This run uses the ASAP7 PDK with modified .lib files. The gates' delay, capacitance and power values were changed, so the results differ from those of the original ASAP7. The other PDK files (.lef, .gds, wire RC) are unchanged.

==> src/rtl/imem_loader.sv <==
// -----------------------------------------------------------------------------
// imem_loader
//   Boot-time loader. It parses a byte stream and writes its payload into
//   instruction memory, holding the CPU in reset until the load completes.
//   Stream format: a 16-bit big-endian word count N, followed by N words.
//   Each word is 4 bytes, most-significant byte first.
//
// Optional feature (macro LOADER_CHECKSUM_EN):
//   When this macro is defined, one trailing byte must equal the XOR of all
//   data bytes. A match completes the load and a mismatch raises err_o.
//
// Parameters
//   MEM_WORDS : instruction-memory capacity in 32-bit words (largest N accepted)
//   CNT_W     : width of the word-count header field
//
// Ports
//   clk_i        in   rising-edge clock
//   rst_i        in   synchronous, active-high reset
//   byte_i       in   stream byte
//   byte_valid_i in   byte_i is valid
//   byte_ready_o out  loader accepts byte_i this cycle
//   im_we_o      out  memory write strobe, one cycle per word
//   im_addr_o    out  word-aligned byte address of the write
//   im_data_o    out  word to write
//   cpu_rst_n_o  out  CPU reset, released only on a successful load
//   done_o       out  load completed successfully
//   err_o        out  load failed (sticky until rst_i)
// -----------------------------------------------------------------------------
module imem_loader #(
   parameter int unsigned MEM_WORDS = 128,
   parameter int unsigned CNT_W     = 16
) (
   input  logic        clk_i,
   input  logic        rst_i,
   input  logic [7:0]  byte_i,
   input  logic        byte_valid_i,
   output logic        byte_ready_o,
   output logic        im_we_o,
   output logic [31:0] im_addr_o,
   output logic [31:0] im_data_o,
   output logic        cpu_rst_n_o,
   output logic        done_o,
   output logic        err_o
);

   typedef enum logic [2:0] {
      HDR_HI, HDR_LO, WORD, WRITE, DONE, ERR
`ifdef LOADER_CHECKSUM_EN
      , CHK
`endif
   } state_t;

   state_t           state;
   logic [CNT_W-1:0] cnt;     // word count N
   logic [CNT_W-1:0] idx;     // index of the word being assembled / written
   logic [31:0]      shreg;   // word assembly register
   logic [1:0]       bcnt;    // bytes of the current word received so far
   logic [7:0]       csum;    // running XOR of data bytes

   logic             accept;
   logic [CNT_W-1:0] n_next;
   logic [31:0]      word_next;

   // byte_ready_o is registered, so a handshake is a plain AND with the
   // registered value.
   assign accept    = byte_valid_i & byte_ready_o;
   assign n_next    = {cnt[CNT_W-9:0], byte_i};
   assign word_next = {shreg[23:0], byte_i};

   always_ff @(posedge clk_i) begin
      if (rst_i) begin
         state        <= HDR_HI;
         cnt          <= '0;
         idx          <= '0;
         shreg        <= '0;
         bcnt         <= '0;
         csum         <= '0;
         byte_ready_o <= 1'b0;
         im_we_o      <= 1'b0;
         im_addr_o    <= '0;
         im_data_o    <= '0;
         cpu_rst_n_o  <= 1'b0;
         done_o       <= 1'b0;
         err_o        <= 1'b0;
      end else begin
         im_we_o <= 1'b0;
         case (state)
            // Ready is raised here on the first cycle after reset.
            HDR_HI: begin
               byte_ready_o <= 1'b1;
               if (accept) begin
                  cnt   <= CNT_W'(byte_i);
                  state <= HDR_LO;
               end
            end
            HDR_LO: begin
               if (accept) begin
                  cnt <= n_next;
                  if (n_next == '0) begin
`ifdef LOADER_CHECKSUM_EN
                     state <= CHK;
`else
                     state        <= DONE;
                     byte_ready_o <= 1'b0;
                     done_o       <= 1'b1;
                     cpu_rst_n_o  <= 1'b1;
`endif
                  end else if (32'(n_next) > MEM_WORDS) begin
                     state <= ERR;
                     err_o <= 1'b1;
                  end else begin
                     state <= WORD;
                  end
               end
            end
            WORD: begin
               if (accept) begin
                  shreg <= word_next;
                  csum  <= csum ^ byte_i;
                  bcnt  <= bcnt + 2'd1;
                  if (bcnt == 2'd3) begin
                     state        <= WRITE;
                     byte_ready_o <= 1'b0;
                     im_we_o      <= 1'b1;
                     im_addr_o    <= 32'({idx, 2'b00});
                     im_data_o    <= word_next;
                  end
               end
            end
            // One-cycle write slot. The index stops at N-1 and never wraps.
            WRITE: begin
               if (idx == cnt - CNT_W'(1)) begin
`ifdef LOADER_CHECKSUM_EN
                  state        <= CHK;
                  byte_ready_o <= 1'b1;
`else
                  state       <= DONE;
                  done_o      <= 1'b1;
                  cpu_rst_n_o <= 1'b1;
`endif
               end else begin
                  idx          <= idx + CNT_W'(1);
                  state        <= WORD;
                  byte_ready_o <= 1'b1;
               end
            end
`ifdef LOADER_CHECKSUM_EN
            CHK: begin
               if (accept) begin
                  if (byte_i == csum) begin
                     state        <= DONE;
                     byte_ready_o <= 1'b0;
                     done_o       <= 1'b1;
                     cpu_rst_n_o  <= 1'b1;
                  end else begin
                     state <= ERR;
                     err_o <= 1'b1;
                  end
               end
            end
`endif
            DONE: begin
               byte_ready_o <= 1'b0;
            end
            // Drain mode: keep accepting bytes and drop them.
            ERR: begin
               byte_ready_o <= 1'b1;
               err_o        <= 1'b1;
               cpu_rst_n_o  <= 1'b0;
            end
            default: begin
               state <= HDR_HI;
            end
         endcase
      end
   end

endmodule

==> config.mk <==
export PLATFORM = asap7
export DESIGN_NAME = imem_loader
export DESIGN_NICKNAME = d
export VERILOG_FILES = /design/src/rtl/imem_loader.sv
export SDC_FILE = /design/constraint.sdc
export NUM_CORES = 1
export LEC_CHECK = 0
export ABC_CLOCK_PERIOD_IN_PS = 673
export BUFFER_PORTS_ARGS = -buffer_cell BUFx3_ASAP7_75t_R
export CAP_MARGIN = 20
export CELL_PAD_IN_SITES_DETAIL_PLACEMENT = 0
export CELL_PAD_IN_SITES_GLOBAL_PLACEMENT = 2
export CORE_AREA = 1 1 15.6 15.8
export CORNER = TC
export CTS_CLUSTER_SIZE = 14
export DETAILED_ROUTE_END_ITERATION = 12
export DIE_AREA = 0 0 16.6 16.8
export PLACE_DENSITY_LB_ADDON = 0.05
export SLEW_MARGIN = 30
export SYNTH_ARGS = -nofsm -noshare
export SYNTH_HDL_FRONTEND = slang
export SYNTH_SLANG_ARGS = --single-unit
export TC_NLDM_LIB_FILES = /design/modified/asap7sc7p5t_AO_RVT_TT_nldm_211120.lib /design/modified/asap7sc7p5t_INVBUF_RVT_TT_nldm_220122.lib /design/modified/asap7sc7p5t_OA_RVT_TT_nldm_211120.lib /design/modified/asap7sc7p5t_SIMPLE_RVT_TT_nldm_211120.lib /design/modified/asap7sc7p5t_SEQ_RVT_TT_nldm_220123.lib
==> constraint.sdc <==
# times in ps, capacitances in fF
create_clock -name clk_i -period 673 [get_ports clk_i]
set_clock_uncertainty 10 [all_clocks]
set_input_delay 67.3 -clock clk_i [delete_from_list [all_inputs] [get_ports clk_i]]
set_output_delay 67.3 -clock clk_i [all_outputs]
set_load 1 [all_outputs]
==> asap7_excerpts/config.mk <==
# From asap7/config.mk (excerpt)
# The design's config.mk overrides what is set with ?=.
export DONT_USE_CELLS          = *x1p*_ASAP7* *xp*_ASAP7*
export DONT_USE_CELLS          += SDF* ICG*
export IO_PLACER_H             ?= M4
export IO_PLACER_V             ?= M5
export MIN_ROUTING_LAYER       ?= M2
export MIN_CLK_ROUTING_LAYER   ?= M4
export MAX_ROUTING_LAYER       ?= M7
==> asap7_excerpts/tech.lef <==
# From asap7/lef/asap7_tech_1x_201209.lef (excerpt)
LAYER M2
  TYPE ROUTING ;
  DIRECTION HORIZONTAL ;
  WIDTH 0.018 ;
  PITCH 0.045 0.036 ;
END M2
LAYER M3
  TYPE ROUTING ;
  DIRECTION VERTICAL ;
  PITCH 0.036 ;
  WIDTH 0.018 ;
END M3
LAYER M4
  TYPE ROUTING ;
  DIRECTION HORIZONTAL ;
  PITCH 0.048 ;
  WIDTH 0.024 ;
END M4
LAYER M5
  TYPE ROUTING ;
  DIRECTION VERTICAL ;
  PITCH 0.048 ;
  WIDTH 0.024 ;
END M5
LAYER M6
  TYPE ROUTING ;
  DIRECTION HORIZONTAL ;
  PITCH 0.064 ;
  WIDTH 0.032 ;
END M6
LAYER M7
  TYPE ROUTING ;
  DIRECTION VERTICAL ;
  PITCH 0.064 ;
  WIDTH 0.032 ;
  TYPE ROUTING ;
  DIRECTION VERTICAL ;
END M7
# From asap7/lef/asap7sc7p5t_28_R_1x_220121a.lef (excerpt)
SITE asap7sc7p5t
  CLASS CORE ;
  SIZE 0.054 BY 0.270 ;
END asap7sc7p5t
==> asap7_excerpts/setRC.tcl <==
# From asap7/setRC.tcl (excerpt)
# Resistance in kohm and capacitance in fF, per um of wire. Final timing uses extracted values instead.
set_layer_rc -layer M2 -resistance 4.62311E-02 -capacitance 1.84542E-01
set_layer_rc -layer M3 -resistance 3.63251E-02 -capacitance 1.53955E-01
set_layer_rc -layer M4 -resistance 2.03083E-02 -capacitance 1.89434E-01
set_layer_rc -layer M5 -resistance 1.93005E-02 -capacitance 1.71593E-01
set_layer_rc -layer M6 -resistance 1.18619E-02 -capacitance 1.76146E-01
set_layer_rc -layer M7 -resistance 1.25311E-02 -capacitance 1.47030E-01
set_wire_rc -signal -resistance 3.23151E-02 -capacitance 1.73323E-01
set_wire_rc -clock -resistance 5.13971E-02 -capacitance 1.44549E-01
==> asap7_excerpts/modified/cells.lib <==
/* modified .lib: these are not the original PDK's values */
/* An excerpt, not the whole library; the values are the modified ones that the flow read. Cells:
   for some kinds of gate, the type with the most instances after synthesis of run 1. It also covers
   part of the worst setup path after layout of run 1. Delay tables are given for some arcs of that
   path, cut to the rows and columns near its slews and loads. Of an arc's conditions, only those
   that set its delay on the path are kept. Further tables are examples, with their first few index
   points only. All files have the units and conditions of the first. Everything else is left out.
   */
/* /design/modified/asap7sc7p5t_AO_RVT_TT_nldm_211120.lib (modified) */
library (asap7sc7p5t_AO_RVT_TT_nldm_211120) {
  delay_model : table_lookup;
  capacitive_load_unit (1,ff);
  leakage_power_unit : "1pW";
  time_unit : "1ps";
  voltage_unit : "1V";
  nom_voltage : 0.7;
  lu_table_template (delay_template_7x7_x1) {
    variable_1 : input_net_transition;
    variable_2 : total_output_net_capacitance;
  }
  cell (AO21x1_ASAP7_75t_R) {
    area : 0.08748;
    leakage_power () {
      value : 123.76;
    }
    pin (Y) {
      direction : output;
      function : "(A1 * A2) + (B)";
    }
    pin (A1) {
      direction : input;
      capacitance : 0.544905;
    }
    pin (A2) {
      direction : input;
      capacitance : 0.55862;
    }
    pin (B) {
      direction : input;
      capacitance : 0.559322;
    }
  }
  cell (AOI211x1_ASAP7_75t_R) {
    area : 0.17496;
    pin (Y) {
      direction : output;
      function : "(!A1 * !B * !C) + (!A2 * !B * !C)";
      timing () {
        related_pin : "B";
        timing_sense : negative_unate;
        timing_type : combinational;
        when : "(!A1 * A2 * !C)";
        cell_rise (delay_template_7x7_x1) {
          index_1 ("20, 40, 80");
          index_2 ("0.72, 1.44");
          values ( \
            "28.3779, 35.716", \
            "34.3295, 43.1247", \
            "42.8665, 53.8028" \
          );
        }
      }
    }
    pin (A1) {
      direction : input;
      capacitance : 0.804925;
    }
    pin (A2) {
      direction : input;
      capacitance : 0.886957;
    }
    pin (B) {
      direction : input;
      capacitance : 0.863059;
    }
    pin (C) {
      direction : input;
      capacitance : 0.944906;
    }
  }
}
/* /design/modified/asap7sc7p5t_INVBUF_RVT_TT_nldm_220122.lib (modified) */
library (asap7sc7p5t_INVBUF_RVT_TT_nldm_211120) {
  lu_table_template (delay_template_7x7_x1) {
    variable_1 : input_net_transition;
    variable_2 : total_output_net_capacitance;
  }
  power_lut_template (power_template_7x7_x1) {
    variable_1 : input_transition_time;
    variable_2 : total_output_net_capacitance;
  }
  cell (BUFx2_ASAP7_75t_R) {
    area : 0.0729;
    leakage_power () {
      value : 110.505;
    }
    pin (Y) {
      direction : output;
      function : "A";
      timing () {
        related_pin : "A";
        timing_sense : positive_unate;
        timing_type : combinational;
        cell_rise (delay_template_7x7_x1) {
          index_1 ("5, 10, 20");
          index_2 ("1.44, 2.88");
          values ( \
            "31.7073, 37.9152", \
            "35.0357, 41.1131", \
            "41.0842, 47.2028" \
          );
        }
      }
      internal_power () {
        related_pin : "A";
        rise_power (power_template_7x7_x1) {
          index_1 ("5, 10");
          index_2 ("1.44, 2.88, 5.76");
          values ( \
            "0.170317, 0.178462, 0.185817", \
            "0.166745, 0.174214, 0.182543" \
          );
        }
      }
    }
    pin (A) {
      direction : input;
      capacitance : 0.539622;
    }
  }
  cell (INVx1_ASAP7_75t_R) {
    area : 0.04374;
    leakage_power () {
      value : 38.3691;
    }
    pin (Y) {
      direction : output;
      function : "!A";
      timing () {
        related_pin : "A";
        timing_sense : negative_unate;
        timing_type : combinational;
        cell_rise (delay_template_7x7_x1) {
          index_1 ("5, 10, 20");
          index_2 ("0.72, 1.44");
          values ( \
            "10.0154, 14.2698", \
            "12.6141, 16.8431", \
            "16.8101, 22.1395" \
          );
        }
      }
    }
    pin (A) {
      direction : input;
      capacitance : 0.42775;
    }
  }
}
/* /design/modified/asap7sc7p5t_OA_RVT_TT_nldm_211120.lib (modified) */
library (asap7sc7p5t_OA_RVT_TT_nldm_211120) {
  lu_table_template (delay_template_7x7_x1) {
    variable_1 : input_net_transition;
    variable_2 : total_output_net_capacitance;
  }
  power_lut_template (power_template_7x7_x1) {
    variable_1 : input_transition_time;
    variable_2 : total_output_net_capacitance;
  }
  cell (OAI21x1_ASAP7_75t_R) {
    area : 0.11664;
    pin (Y) {
      direction : output;
      function : "(!A1 * !A2) + (!B)";
      timing () {
        related_pin : "A2";
        timing_sense : negative_unate;
        timing_type : combinational;
        cell_fall (delay_template_7x7_x1) {
          index_1 ("40, 80, 160");
          index_2 ("0.72, 1.44");
          values ( \
            "24.6087, 29.6378", \
            "31.3299, 38.0602", \
            "39.6709, 48.6523" \
          );
        }
      }
    }
    pin (A1) {
      direction : input;
      capacitance : 1.02341;
    }
    pin (A2) {
      direction : input;
      capacitance : 0.876297;
    }
    pin (B) {
      direction : input;
      capacitance : 1.15063;
    }
  }
  cell (OAI22x1_ASAP7_75t_R) {
    area : 0.1458;
    leakage_power () {
      value : 138.996;
    }
    pin (Y) {
      direction : output;
      function : "(!A1 * !A2) + (!B1 * !B2)";
      internal_power () {
        related_pin : "B2";
        when : "(!A1 * A2 * !B1)";
        rise_power (power_template_7x7_x1) {
          index_1 ("5, 10");
          index_2 ("0.72, 1.44, 2.88");
          values ( \
            "0.363736, 0.36453, 0.366006", \
            "0.357978, 0.358117, 0.362085" \
          );
        }
      }
    }
    pin (A1) {
      direction : input;
      capacitance : 0.984648;
    }
    pin (A2) {
      direction : input;
      capacitance : 1.11154;
    }
    pin (B1) {
      direction : input;
      capacitance : 0.900448;
    }
    pin (B2) {
      direction : input;
      capacitance : 1.03205;
    }
  }
}
/* /design/modified/asap7sc7p5t_SIMPLE_RVT_TT_nldm_211120.lib (modified) */
library (asap7sc7p5t_SIMPLE_RVT_TT_nldm_211120) {
  lu_table_template (delay_template_7x7_x1) {
    variable_1 : input_net_transition;
    variable_2 : total_output_net_capacitance;
  }
  cell (AND2x2_ASAP7_75t_R) {
    area : 0.08748;
    leakage_power () {
      value : 94.3652;
    }
    pin (Y) {
      direction : output;
      function : "(A * B)";
    }
    pin (A) {
      direction : input;
      capacitance : 0.439827;
    }
    pin (B) {
      direction : input;
      capacitance : 0.478953;
    }
  }
  cell (AND5x1_ASAP7_75t_R) {
    area : 0.11664;
    pin (Y) {
      direction : output;
      function : "(A * B * C * D * E)";
      timing () {
        related_pin : "D";
        timing_sense : positive_unate;
        timing_type : combinational;
        cell_rise (delay_template_7x7_x1) {
          index_1 ("10, 20, 40");
          index_2 ("5.76, 11.52, 23.04");
          values ( \
            "67.3648, 93.2483, 143.474", \
            "69.347, 95.2423, 145.464", \
            "72.732, 98.6241, 148.859" \
          );
        }
      }
    }
    pin (A) {
      direction : input;
      capacitance : 0.469063;
    }
    pin (B) {
      direction : input;
      capacitance : 0.425572;
    }
    pin (C) {
      direction : input;
      capacitance : 0.424728;
    }
    pin (D) {
      direction : input;
      capacitance : 0.426037;
    }
    pin (E) {
      direction : input;
      capacitance : 0.459572;
    }
  }
  cell (NAND2x1_ASAP7_75t_R) {
    area : 0.08748;
    leakage_power () {
      value : 83.9367;
    }
    pin (Y) {
      direction : output;
      function : "(!A) + (!B)";
      timing () {
        related_pin : "A";
        timing_sense : negative_unate;
        timing_type : combinational;
        cell_rise (delay_template_7x7_x1) {
          index_1 ("5, 10");
          index_2 ("0.72, 1.44");
          values ( \
            "10.896, 14.0084", \
            "12.6971, 15.9117" \
          );
        }
      }
    }
    pin (A) {
      direction : input;
      capacitance : 0.683226;
    }
    pin (B) {
      direction : input;
      capacitance : 0.683328;
    }
  }
  cell (NOR2x1_ASAP7_75t_R) {
    area : 0.08748;
    leakage_power () {
      value : 95.1928;
    }
    pin (Y) {
      direction : output;
      function : "(!A * !B)";
      timing () {
        related_pin : "A";
        timing_sense : negative_unate;
        timing_type : combinational;
        cell_rise (delay_template_7x7_x1) {
          index_1 ("5, 10");
          index_2 ("0.72, 1.44, 2.88");
          values ( \
            "10.9205, 14.2217, 20.7252", \
            "12.6897, 16.017, 22.5543" \
          );
        }
      }
    }
    pin (A) {
      direction : input;
      capacitance : 0.991346;
    }
    pin (B) {
      direction : input;
      capacitance : 1.00701;
    }
  }
  cell (OR3x1_ASAP7_75t_R) {
    area : 0.08748;
    leakage_power () {
      value : 66.187;
    }
    pin (Y) {
      direction : output;
      function : "(A) + (B) + (C)";
      timing () {
        related_pin : "A";
        timing_sense : positive_unate;
        timing_type : combinational;
        cell_rise (delay_template_7x7_x1) {
          index_1 ("5, 10, 20");
          index_2 ("0.72, 1.44");
          values ( \
            "14.7682, 18.1652", \
            "16.6282, 20.0187", \
            "19.8195, 23.2182" \
          );
        }
      }
    }
    pin (A) {
      direction : input;
      capacitance : 0.561934;
    }
    pin (B) {
      direction : input;
      capacitance : 0.525409;
    }
    pin (C) {
      direction : input;
      capacitance : 0.525681;
    }
  }
  cell (TIELOx1_ASAP7_75t_R) {
    area : 0.04374;
    leakage_power () {
      value : 1.35758;
    }
    pin (L) {
      direction : output;
      function : "0";
    }
  }
  cell (XNOR2x1_ASAP7_75t_R) {
    area : 0.17496;
    pin (Y) {
      direction : output;
      function : "(A * B) + (!A * !B)";
      timing () {
        related_pin : "B";
        timing_sense : positive_unate;
        timing_type : combinational;
        when : "A";
        cell_rise (delay_template_7x7_x1) {
          index_1 ("10, 20, 40");
          index_2 ("0.72, 1.44");
          values ( \
            "28.9205, 31.8505", \
            "32.1886, 35.0491", \
            "37.4519, 40.4378" \
          );
        }
      }
    }
    pin (A) {
      direction : input;
      capacitance : 1.15487;
    }
    pin (B) {
      direction : input;
      capacitance : 1.15243;
    }
  }
  cell (XNOR2x2_ASAP7_75t_R) {
    area : 0.16038;
    leakage_power () {
      value : 125.365;
    }
    pin (Y) {
      direction : output;
      function : "(A * B) + (!A * !B)";
    }
    pin (A) {
      direction : input;
      capacitance : 0.739218;
    }
    pin (B) {
      direction : input;
      capacitance : 0.714664;
    }
  }
}
/* /design/modified/asap7sc7p5t_SEQ_RVT_TT_nldm_220123.lib (modified) */
library (asap7sc7p5t_SEQ_RVT_TT_nldm_220123) {
  lu_table_template (delay_template_7x7) {
    variable_1 : input_net_transition;
    variable_2 : total_output_net_capacitance;
  }
  power_lut_template (passive_power_template_7x1) {
    variable_1 : input_transition_time;
  }
  cell (DFFHQNx1_ASAP7_75t_R) {
    area : 0.2916;
    leakage_power () {
      value : 133.247;
    }
    pin (QN) {
      direction : output;
      function : "IQN";
      timing () {
        related_pin : "CLK";
        timing_sense : non_unate;
        timing_type : rising_edge;
        cell_rise (delay_template_7x7) {
          index_1 ("10, 20, 40");
          index_2 ("5.76, 11.52, 23.04");
          values ( \
            "139.004, 182.965, 267.87", \
            "145.068, 189.028, 273.941", \
            "155.12, 199.106, 283.989" \
          );
        }
      }
    }
    pin (CLK) {
      direction : input;
      capacitance : 0.318073;
      internal_power () {
        when : "(!D * !QN)";
        fall_power (passive_power_template_7x1) {
          index_1 ("5, 10");
          values ( \
            "0.533668, 0.530477" \
          );
        }
      }
    }
    pin (D) {
      direction : input;
      capacitance : 0.374411;
    }
    ff (IQN,IQNN) {
      clocked_on : "CLK";
      next_state : "!D";
    }
  }
}
(results with the modified .lib)
# After elaboration in Yosys (flattened, before gate mapping)
# Cells that the tools add are included.
# W data, S select, Z words.
dict set report op_classes {
  n_reduce_logical 19
  muxes 27
  bitwise_logic 5
  n_eq_ne 16
  magnitude_cmp 1
  n_addsub 3
}
# operator count
set op_table {}
lappend op_table {{$mux W16} 2}
lappend op_table {{$pmux W16 S2} 1}
lappend op_table {{$mux W3} 7}
lappend op_table {{$ne A2 B2 Y1 const B} 9}
lappend op_table {{$add A16 B1 Y16 const B} 1}
lappend op_table {{$eq A16 B16 Y1} 1}
lappend op_table {{$gt A16 B8 Y1 const B} 1}
lappend op_table {{$logic_not A16 Y1} 1}
lappend op_table {{$sub A16 B1 Y16 const B} 1}
lappend op_table {{$pmux W3 S5} 1}
lappend op_table {{$mux W1} 12}
lappend op_table {{$reduce_and A4 Y1} 3}
lappend op_table {{$eq A3 B2 Y1 const B} 2}
lappend op_table {{$eq A3 B3 Y1 const B} 2}
lappend op_table {{$reduce_and A3 Y1} 2}
lappend op_table {{$reduce_and A6 Y1} 1}
lappend op_table {{$reduce_bool A2 Y1} 3}
lappend op_table {{$pmux W1 S5} 1}
lappend op_table {{$reduce_and A5 Y1} 1}
lappend op_table {{$reduce_bool A5 Y1} 1}
lappend op_table {{$not A1 Y1} 4}
lappend op_table {{$pmux W1 S2} 2}
lappend op_table {{$reduce_and A2 Y1} 2}
lappend op_table {{$reduce_or A2 Y1} 2}
lappend op_table {{other kinds (8)} 8}
dict set report totals {
  in_bits 11
  output_inout_bits 69
  ff_bits 114
}

# Depth between registers and ports, before layout
# Gate-level depths: netlist of run 1.
dict set report logic_depth {
  word_depth 5
  depth_mapped 11
  ltp_nobuf 8
}

# Worst setup path before layout of run 1
# No wires, ideal clock.
dict set report synth_timing {
  kind {register to register}
  start {register cnt[1]}
  end {register idx[10]}
  n_path_buf 2
  path_slack_ps 41.7
  synth_period_minus_slack_ps 631.3
  arrival_time_ps 583.5
  path_stages_with_launch 11
  setup_time_ps 37.8
  cell_sequence {DFFHQNx1 AND5x2 AND3x1 XNOR2x2 OA211x2 AND5x2 AOI21x1 BUFx6f BUFx3 AO21x1 AND3x1}
}
dict set report synth_via {
  elab_chain_len 4
}
# item line
set synth_rtl {}
lappend synth_rtl {{start, declared} 54} ;# logic [CNT_W-1:0] cnt;
lappend synth_rtl {{start signal, assigned} 92} ;# cnt <= CNT_W'(byte_i);
lappend synth_rtl {{start signal, assigned} 98} ;# cnt <= n_next;
lappend synth_rtl {{$sub A16 B1 Y16} 132} ;# if (idx == cnt - CNT_W'(1)) begin
lappend synth_rtl {{$eq A16 B16 Y1} 132}
lappend synth_rtl {{$not A1 Y1 (no line)} -}
lappend synth_rtl {{$reduce_and A2 Y1 (no line)} -}
lappend synth_rtl {{end signal, assigned} 142} ;# idx <= idx + CNT_W'(1);
lappend synth_rtl {{end, declared} 55} ;# logic [CNT_W-1:0] idx;
# Every way passes these cells.
# A chain may end at the register's enable or synchronous reset.

# Worst setup path in the final report of run 1
dict set report layout_timing {
  start {register cnt[5]}
  end {register idx[2]}
}
# The elaborated chain is that of the path after synthesis.

# Use of the excerpt's cells after synthesis of run 1
# cell_type count total_area_um2
set synth_cells_by_type {}
lappend synth_cells_by_type {DFFHQNx1 114 33.242}
lappend synth_cells_by_type {INVx1 86 3.762}
lappend synth_cells_by_type {BUFx2 74 5.395}
lappend synth_cells_by_type {OAI22x1 49 7.144}
lappend synth_cells_by_type {NAND2x1 47 4.112}
lappend synth_cells_by_type {AO21x1 30 2.624}
lappend synth_cells_by_type {AND2x2 26 2.274}
lappend synth_cells_by_type {NOR2x1 17 1.487}
lappend synth_cells_by_type {XNOR2x2 14 2.245}
lappend synth_cells_by_type {OR3x1 12 1.050}
lappend synth_cells_by_type {AOI211x1 6 1.050}
lappend synth_cells_by_type {OAI21x1 3 0.350}
lappend synth_cells_by_type {XNOR2x1 1 0.175}
lappend synth_cells_by_type {AND5x1 1 0.117}
lappend synth_cells_by_type {TIELOx1 1 0.044}
lappend synth_cells_by_type {{other types (19)} 121 13.734}
lappend synth_cells_by_type {total 602 78.805}

# Cell delays on the worst setup path of the routed design of run 1
# Loads are pin plus wire capacitance. Wire resistance can move a delay away from a plain table lookup.
dict set report layout_launch {
  kind {register to register}
  launch_clk_at_ps 165.1
}
# cell_type pins edge_in_out input_wire_delay_ps input_transition_ps fanout load_fF cell_delay_ps
set layout_path_arcs {}
lappend layout_path_arcs {DFFHQNx1 {CLK to QN} {rise to rise} 0.0 27.0 9 7.24 159.2}
lappend layout_path_arcs {AND3x1 {A to Y} {rise to rise} 1.5 140.6 3 1.75 54.9}
lappend layout_path_arcs {AND5x1 {D to Y} {rise to rise} 0.1 26.3 3 2.78 56.9}
lappend layout_path_arcs {XNOR2x1 {B to Y} {rise to rise} 0.3 38.3 1 1.01 38.2}
lappend layout_path_arcs {OAI21x1 {A2 to Y} {rise to fall} 0.1 45.4 1 0.63 24.9}
lappend layout_path_arcs {AO22x2 {A2 to Y} {fall to fall} 0.0 31.6 4 3.13 62.1}
lappend layout_path_arcs {AO21x1 {A1 to Y} {fall to fall} 0.3 29.9 12 8.42 90.3}
lappend layout_path_arcs {OA21x2 {A2 to Y} {fall to fall} 2.9 110.1 1 1.00 81.0}
lappend layout_path_arcs {AOI211x1 {B to Y} {fall to rise} 0.1 22.9 1 0.50 26.9}
dict set report layout_path_end {
  arrival_time_ps 765.0
  required_time_ps 795.1
  path_slack_ps 30.1
}

(results with the modified .lib)
==> results.json, run 1 <==
{
  "maxCapViolCount": 0,
  "drive_gt1_share_pct": 36.5,
  "syn_inst": 602,
  "ys_warn_count": 1,
  "wl_um": 1630,
  "die_area_um2": 279,
  "post-route-min-period_ps": 643,
  "max_stage_delay_ps": 159,
  "n_antenna_cell": 0,
  "syn-cell-area_um2": 78.8,
  "dr.pass1.iters": 3,
  "synth_cell_types": 34,
  "numCtsBuffers": 17,
  "hpwlAfterDp_um": 1170,
  "n_fill_cell": 1076,
  "ys_seq_elements": 114,
  "syn_avg_cell_area_um2": 0.131,
  "peakVddDrop_mv": 1.58,
  "layout_commonest_cell": "DFFHQNx1",
  "relSlewSlack_pct": 39.0,
  "outcome": "finished clean",
  "grt_pass1_vias": 4961,
  "path_class": "flip-flop to flip-flop",
  "layout.nets": 667,
  "cp_top_family": "compound AO/OA/AOI/OAI gates",
  "fp.dieH_um": 16.8,
  "syn_to_final_growth_pct": 15.2,
  "rows": 54,
  "crit_path_max_fanout": 12,
  "drt_iter0_drc": 109,
  "initial_core_util_pct": 37.2,
  "wl_per_cell_um": 2.10,
  "critPathArrivalTime_ps": 765,
  "grt_overflow": 0,
  "gp_congestion": 0.533,
  "hold_path.class": "input port to flip-flop",
  "dp_slack_ps": 43.0,
  "leakage_nw": 64.5,
  "max_freq_mhz": 1560,
  "grt_max_degree": 40,
  "report.final.setup_viol": 0,
  "ys_seq_area_share_pct": 42.2,
  "fin_setup_tns_ps": 0,
  "io_pins": 80,
  "cp_cell_sequence": "AND3x1 -> AND5x1 -> XNOR2x1 -> OAI21x1 -> AO22x2 -> AO21x1 -> OA21x2 -> AOI211x1",
  "grt_pass1_wl_um": 2560,
  "root_buffer": "BUFx4",
  "coreArea_um2": 212,
  "mostFrequentLayoutCells": "DFFHQNx1, INVx1, BUFx3",
  "powerDensity_nw_per_um2": 5800,
  "cts_tree": "done",
  "clk_latency_ps": 167,
  "finalHoldViolations": 0,
  "grt_usage_pct": 7.27,
  "layout_setup_ws_ps": 30.1,
  "fin_crit_sh_pct": 95.5,
  "end_kind": "flip-flop",
  "tightest_slew_ps": 195,
  "cts_num_sinks": 114,
  "routed_via_density": 6.59,
  "die_x_um": 16.6,
  "cp_data_required_time_ps": 795,
  "rsz0062_at_grt": "no",
  "cts_setup_buffers": 0,
  "drc_errors": 0,
  "io_buffers": 63,
  "cp_slowest_cell": "DFFHQNx1",
  "htreeDepth": 4,
  "via_count": 5120,
  "clk_pin_slew_ps": 28,
  "path_buf_inv": 0,
  "antenna_left": 0,
  "drv_slew": 0,
  "clockBufferDepth": 2,
  "cp-start-kind": "flip-flop"
}
power by group:
| group | internal (mW) | switching (mW) | total [mW] | leakage [nW] |
|---|---|---|---|---|
| clock network | 0.128 | 0.0769 | 0.205 | 5.70 |
| registers | 0.199 | 0.00947 | 0.208 | 14.5 |
| logic | 0.0604 | 0.0520 | 0.112 | 44.3 |
| total | 0.388 | 0.138 | 0.526 | 64.5 |
registers in the layout, indices dropped and copies added (netlist names):
signal        flops
im_data_o        32
shreg            24
cnt              16
idx              16
im_addr_o        16
state             3
bcnt              2
byte_ready_o      1
cpu_rst_n_o       1
done_o            1
err_o             1
im_we_o           1
logic make-up (layout without fill, tap and decap cells):
family                    after synthesis  in the layout  share of synthesized area, %
buffers and inverters                 171            223                          13.0
other                                   1             16                        0.0555
DFF                                   114            114                          42.2
xor gates and xnor gates               19             19                          3.89
AOI/OAI and AO/OA                     152            152                          23.8
and+or+nand+nor                       145            145                          17.1
worst paths after layout:
kind / startpoint / to / slack [ps] / cells past startpoint
worst min-delay path: rst_i / idx[12] / 7 / 5
worst max-delay path: cnt[5] / idx[2] / 30 / 8
worst max register to register: cnt[5] / idx[2] / 30 / 8
worst min register to register: shreg[17] / im_data_o[25] / 88 / 1
cells in the mapped netlist:
| master | instances | share of area (%) |
|---|---|---|
| AND3x1 | 17 | 1.9 |
| NOR3x1 | 1 | 0.20 |
| OR5x1 | 2 | 0.30 |
| BUFx6f | 2 | 0.37 |
| AND3x2 | 1 | 0.13 |
| DFFHQNx1 | 114 | 42 |
| AOI21x1 | 8 | 1.2 |
| AO221x1 | 1 | 0.19 |
| XNOR2x2 | 14 | 2.8 |
| NOR2x1 | 17 | 1.9 |
| AND4x1 | 7 | 0.91 |
| AND5x2 | 2 | 0.74 |
| AO21x1 | 30 | 3.3 |
| BUFx3 | 9 | 1.0 |
| OAI22x1 | 49 | 9.1 |
| OA211x2 | 41 | 6.1 |
| BUFx2 | 74 | 6.8 |
| AOI211x1 | 6 | 1.3 |
| XNOR2x1 | 1 | 0.22 |
| OR3x1 | 12 | 1.3 |
| NAND2x1 | 47 | 5.2 |
| TIELOx1 | 1 | 0.056 |
| OR2x2 | 5 | 0.56 |
| INVx1 | 86 | 4.8 |
| AO22x2 | 1 | 0.19 |
| AND5x1 | 1 | 0.15 |
| OA21x2 | 10 | 1.3 |
| AOI221x1 | 1 | 0.26 |
| XOR2x2 | 4 | 0.81 |
| AO32x1 | 1 | 0.15 |
| OAI21x1 | 3 | 0.44 |
| OR4x1 | 7 | 0.91 |
| AND2x2 | 26 | 2.9 |
| AO31x2 | 1 | 0.30 |
repair_timing:
action                     in CTS  in global routing
hold endpoints to repair       37                  0
hold buffers                   20                  0
setup endpoints to repair       0                  1
gates resized for setup         0                  1
worst min-delay path, cell delays in order:
cell,delay [ps]
BUFx2,24
BUFx2,33
BUFx3,40
AO21x1,33
AOI21x1,15
layer usage:
| layer | global-route usage (%) | vias to the layer above | routed length, um |
|---|---|---|---|
| M7 | 0 | - | 0 |
| M5 | 2.48 | 0 | 51 |
| M2 | 15.4 | 2804 | 679 |
| M1 | - | 2066 | - |
| M6 | 0 | 0 | 0 |
| M3 | 15.4 | 184 | 829 |
| M4 | 1.91 | 66 | 73 |
metrics by stage:
step	std cells	hold WS [ps]	total power [mW]	util, %	area, um2
2_1_floorplan	617	70.1	0.317	-	79.5
3_5_place_dp	725	90.0	0.327	39.6	83.9
5_1_grt	777	3.55	0.544	42.9	90.8
3_3_place_gp	723	90.1	0.328	39.5	83.6
4_1_cts	777	5.36	0.531	42.9	90.8
6_report	777	7.40	0.526	42.9	90.8
layout make-up:
| class | instances | area [um2] | share of cell area, % |
|---|---|---|---|
| clock inverters | 12 | 1.52 | 1.67 |
| inverters | 86 | 3.78 | 4.16 |
| multi-input cells | 316 | 35.3 | 38.9 |
| flip-flops and latches | 114 | 33.3 | 36.6 |
| well taps | 108 | 3.15 | 3.47 |
| clock buffers | 20 | 3.92 | 4.32 |
| repair buffers | 105 | 9.19 | 10.1 |
| tie cells | 16 | 0.700 | 0.771 |
Power figures use the tool's default switching activity.
==> inputs of run 2 (changes only) <==
Settings changed: BUFFER_PORTS_ARGS -buffer_cell BUFx3_ASAP7_75t_R to unset, CORE_AREA 1 1 15.6 15.8 to 1 1 15 15.2, DIE_AREA 0 0 16.6 16.8 to 0 0 16 16.2, DONT_BUFFER_PORTS set to 1, REMOVE_ABC_BUFFERS set to 1.
(results with the modified .lib)
==> results.json, run 2 (same netlist as run 1, synthesis figures left out) <==
{
  "hold_depth": 6,
  "htreeDepth": 4,
  "grt_pass1_vias": 4820,
  "grt_overflow": 0,
  "die_area_um2": 259,
  "max_freq_mhz": 1570,
  "reg_top3": "im_data_o: 32 flops, shreg: 24 flops",
  "fin_setup_tns_ps": 0,
  "post-route-min-period_ps": 635,
  "layout.nets": 632,
  "path_class": "flip-flop to flip-flop",
  "fp.dieH_um": 16.2,
  "leakage_nw": 57.9,
  "clk_latency_ps": 169,
  "rsz0062_at_grt": "no",
  "initial_core_util_pct": 40.3,
  "max_stage_delay_ps": 142,
  "seqPwrFrac_pct": 38.5,
  "tightest_slew_ps": 145,
  "gp_congestion": 0.531,
  "fin_cells": 738,
  "whs_ps": 2.72,
  "drive_gt1_share_pct": 32.6,
  "use_m4_pct": 2.29,
  "cp_data_required_time_ps": 797,
  "hpwlAfterDp_um": 1040,
  "end_kind": "flip-flop",
  "grt_usage_pct": 7.57,
  "n_antenna_cell": 0,
  "coreArea_um2": 196,
  "top_usage_layer": "M2",
  "cp_slowest_cell": "DFFHQNx1",
  "relSlewSlack_pct": 54.5,
  "crit_path_max_fanout": 12,
  "drc_errors": 0,
  "swShare_pct": 25.0,
  "mostFrequentLayoutCells": "DFFHQNx1, INVx1, OAI22x1",
  "fin_area_um2": 87.4,
  "numCtsBuffers": 17,
  "wl_per_cell_um": 2.13,
  "reg2regPathDepth": 8,
  "hold_path.class": "input port to flip-flop",
  "cts_tree": "done",
  "cp-start-kind": "flip-flop",
  "clockBufferDepth": 2,
  "seq_area_um2": 33.2,
  "powerDensity_nw_per_um2": 6170,
  "grt_pass1_wl_um": 2470,
  "cts_num_sinks": 114,
  "routed_via_density": 6.80,
  "wl_um": 1570,
  "top_register": "im_data_o",
  "dr.pass1.iters": 4,
  "multi_input_area_um2": 35.3,
  "maxCapViolCount": 0,
  "m2_usage_pct": 16.6,
  "die_x_um": 16,
  "switchingPower_uw": 135,
  "rows": 52,
  "clkPwrFrac_pct": 40.4,
  "layout_commonest_cell": "DFFHQNx1",
  "grt_max_degree": 56,
  "utilization_pct": 44.7,
  "io_pins": 80,
  "p_int_uw": 404,
  "cp_cell_sequence": "AND5x2 -> AND5x1 -> XNOR2x1 -> OAI21x1 -> AO22x2 -> AO21x1 -> OA21x2 -> AOI211x1",
  "largest_register_ffs": 32,
  "n_fill_cell": 1019,
  "drv_slew": 0,
  "root_buffer": "BUFx4",
  "grt.m3_usage_pct": 15.4,
  "io_buffers": 0,
  "pwr-share-comb_pct": 21.1,
  "outcome": "finished clean",
  "fin_crit_sh_pct": 94.4,
  "cts_resized": 0,
  "antenna_left": 0,
  "syn_to_final_growth_pct": 10.9,
  "report.final.setup_viol": 0,
  "critPathArrivalTime_ps": 760,
  "cts_setup_buffers": 0,
  "dpl.cell_count": 657,
  "finalHoldViolations": 0,
  "drt_iter0_drc": 88,
  "peakVddDrop_mv": 1.52,
  "place_area_um2": 78.3,
  "via_count": 5016,
  "clk_pin_slew_ps": 27
}
-- run 2: worst paths after layout --
| kind | to | start | slack [ps] |
|---|---|---|---|
| hold / removal | state[2] | byte_i[0] | 3 |
| hold reg to reg | im_data_o[23] | shreg[15] | 85 |
| setup reg to reg | idx[2] | cnt[1] | 38 |
| setup / recovery | idx[2] | cnt[1] | 38 |
-- run 2: worst max-delay path: cells and delay by family (launching register included) --
| kind | cells | cell delay (ps) |
|---|---|---|
| and+or+nand+nor | 2 | 121 |
| AOI/OAI and AO/OA | 5 | 290 |
| DFF | 1 | 142 |
| xor gates and xnor gates | 1 | 38 |
-- run 2: power by group through the flow --
stage	Sequential, mW	Combinational [mW]	Clock (mW)
final	0.208	0.114	0.218
after global routing	0.209	0.119	0.228
after floorplan	0.217	0.0898	0
after global placement	0.216	0.107	0
after CTS	0.208	0.113	0.220
after detailed placement	0.216	0.107	0
-- run 2: layout make-up --
| cell class | instances | area share, % |
|---|---|---|
| timing repair buffer | 70 | 6.93 |
| tie | 16 | 0.801 |
| clock inverter | 7 | 0.651 |
| sequential | 114 | 38.1 |
| inverter | 86 | 4.32 |
| clock buffer | 25 | 5.39 |
| multi-input combinational | 316 | 40.4 |
| tap | 104 | 3.47 |
-- run 2: routing by layer --
layer	part of all wire, %	routed length, um
M2	43	672
M5	3.6	57
M4	5.4	85
M6	0	0
M3	48	757
M7	0	0
-- run 2: per-stage QoR --
step	total power, mW	setup slack [ps]
after floorplan	0.307	31.9
after global placement	0.323	60.0
after detailed placement	0.323	54.4
after CTS	0.541	36.2
after global routing	0.555	12.3
final	0.539	37.5
-- run 2: timing repair --
action	CTS	global route
hold buffers	46	1
hold endpoints to repair	60	1
setup endpoints to repair	0	0
==> inputs of run 3 (changes only) <==
Settings changed: CELL_PAD_IN_SITES_DETAIL_PLACEMENT 0 to unset, CELL_PAD_IN_SITES_GLOBAL_PLACEMENT 2 to unset, CORE_AREA 1 1 15 15.2 to 1 1 14.4 14.6, CTS_CLUSTER_DIAMETER set to 25, DIE_AREA 0 0 16 16.2 to 0 0 15.4 15.6.
(results with the modified .lib)
==> results.json, run 3 (same netlist as run 1, synthesis figures left out) <==
{
  "outcome": "finished clean",
  "drt_iter0_drc": 103,
  "relSlewSlack_pct": 44.5,
  "critPathArrivalTime_ps": 777,
  "root_buffer": "BUFx4",
  "mostFrequentLayoutCells": "DFFHQNx1, INVx1, BUFx2",
  "grt_max_degree": 27,
  "switchingPower_uw": 129,
  "dr_wl_m4_um": 106,
  "p_int_uw": 385,
  "dr.pass1.iters": 4,
  "fin_setup_tns_ps": 0,
  "clk_pin_slew_ps": 27,
  "crit_path_max_fanout": 11,
  "report.final.setup_viol": 0,
  "post-route-min-period_ps": 645,
  "numCtsBuffers": 17,
  "peakVddDrop_mv": 1.88,
  "grt_pass1_vias": 4815,
  "largest_register_ffs": 32,
  "cp_data_required_time_ps": 804,
  "hold_path.class": "input port to flip-flop",
  "path_buf_inv": 2,
  "layout.nets": 636,
  "reg_top3": "im_data_o: 32 flops, shreg: 24 flops",
  "wl_per_cell_um": 2.09,
  "routed_via_density": 6.83,
  "n_antenna_cell": 0,
  "n_fill_cell": 914,
  "syn_to_final_growth_pct": 10.2,
  "cp_cell_sequence": "AND5x2 -> AND3x2 -> AO21x1 -> OA211x2 -> AND5x2 -> AOI21x1 -> BUFx6f -> OR4x1 -> AOI21x1 -> BUFx2",
  "wl_m3_um": 748,
  "grt_overflow": 0,
  "path_class": "flip-flop to flip-flop",
  "initial_core_util_pct": 43.8,
  "via_count": 5036,
  "die_x_um": 15.4,
  "drive_gt1_share_pct": 33.0,
  "layout_commonest_cell": "DFFHQNx1",
  "die_area_um2": 240,
  "clkPwrFrac_pct": 37.8,
  "max_stage_delay_ps": 141,
  "timing.rr.start": "cnt[2]",
  "coreArea_um2": 180,
  "finalHoldViolations": 0,
  "tightest_slew_ps": 178,
  "cp-start-kind": "flip-flop",
  "top_register": "im_data_o",
  "fin_crit_sh_pct": 95.9,
  "cts_num_sinks": 114,
  "swShare_pct": 25.1,
  "powerDensity_nw_per_um2": 5920,
  "pwr-share-comb_pct": 21.7,
  "rsz0062_at_grt": "no",
  "io_pins": 80,
  "fp.dieH_um": 15.6,
  "cp_top_family": "simple AND/OR/NAND/NOR gates",
  "cp_slowest_cell": "DFFHQNx1",
  "seqPwrFrac_pct": 40.5,
  "end_kind": "flip-flop",
  "clockBufferDepth": 2,
  "maxCapViolCount": 0,
  "io_buffers": 0,
  "grt_pass1_wl_um": 2440,
  "max_freq_mhz": 1550,
  "drv_slew": 0,
  "wl_m2_um": 641,
  "crit_start": "cnt[2]",
  "antenna_left": 0,
  "cts_setup_buffers": 0,
  "clk_latency_ps": 165,
  "cts_tree": "done",
  "grt_usage_pct": 8.02,
  "hp-start": "byte_i[7]",
  "gp_congestion": 0.545,
  "leakage_nw": 57.4,
  "htreeDepth": 4,
  "power_uw": 514,
  "wl_um": 1540,
  "rows": 50,
  "hpwlAfterDp_um": 1060,
  "drc_errors": 0
}
[run 3: cell types whose count changed in the layout (fill, tap and decap cells not counted), sizes merged]
cell  delta
INV      +1
BUF      +2
[run 3: layer usage]
metal	vias to the layer above	track usage [%]	part of all wire (%)
M7	-	0	0
M1	2002	-	-
M3	215	15.9	49
M4	59	2.77	6.9
M2	2760	18.1	42
M5	0	2.24	2.7
M6	0	0	0
[run 3: worst reg2reg max path: cells and delay by family (launching register included)]
kind	cells	stage delay [ps]
DFF	1	141
and+or+nand+nor	4	211
buffers and inverters	2	112
AOI/OAI and AO/OA	4	148
[run 3: final cells by class]
class | instances | area [um2] | area share (%)
multi-input combinational | 316 | 35.3 | 40.7
sequential | 114 | 33.2 | 38.3
timing repair buffer | 74 | 6.21 | 7.15
clock buffer | 23 | 4.07 | 4.69
inverter | 86 | 3.78 | 4.35
tap | 100 | 2.92 | 3.36
tie | 16 | 0.700 | 0.806
clock inverter | 8 | 0.598 | 0.689
[run 3: power groups by stage]
stage               Sequential, mW  Combinational, mW  Clock [mW]
CTS                          0.208              0.111       0.197
detailed placement           0.217              0.105           0
global route                 0.209              0.117       0.205
global placement             0.217              0.105           0
finish                       0.208              0.112       0.194
floorplan                    0.217             0.0898           0
[run 3: path summary, 6_finish.rpt]
check | end | slack, ps | cells after the start
max | done_o | 28 | 10
min | err_o | 8 | 4
max reg2reg | done_o | 28 | 10
min reg2reg | im_data_o[17] | 83 | 1
[run 3: repair_timing]
action | CTS | global route
endpoints found under the hold margin | 67 | 2
hold buffers | 47 | 3
resized for setup | 0 | 1
endpoints found under the setup margin | 0 | 1
[run 3: through the flow]
stage                     instance area, um2  setup slack (ps)  hold WS, ps  instances  util (%)
after floorplan                         73.0              31.9         46.9        532         -
final                                   86.8              27.6         8.08        737      48.2
after CTS                               86.6              8.20        0.562        734      48.1
after global routing                    86.8              8.30        0.776        737      48.2
after global placement                  78.1              55.5         51.2        654      43.4
after detailed placement                78.5              54.8         51.4        656      43.6
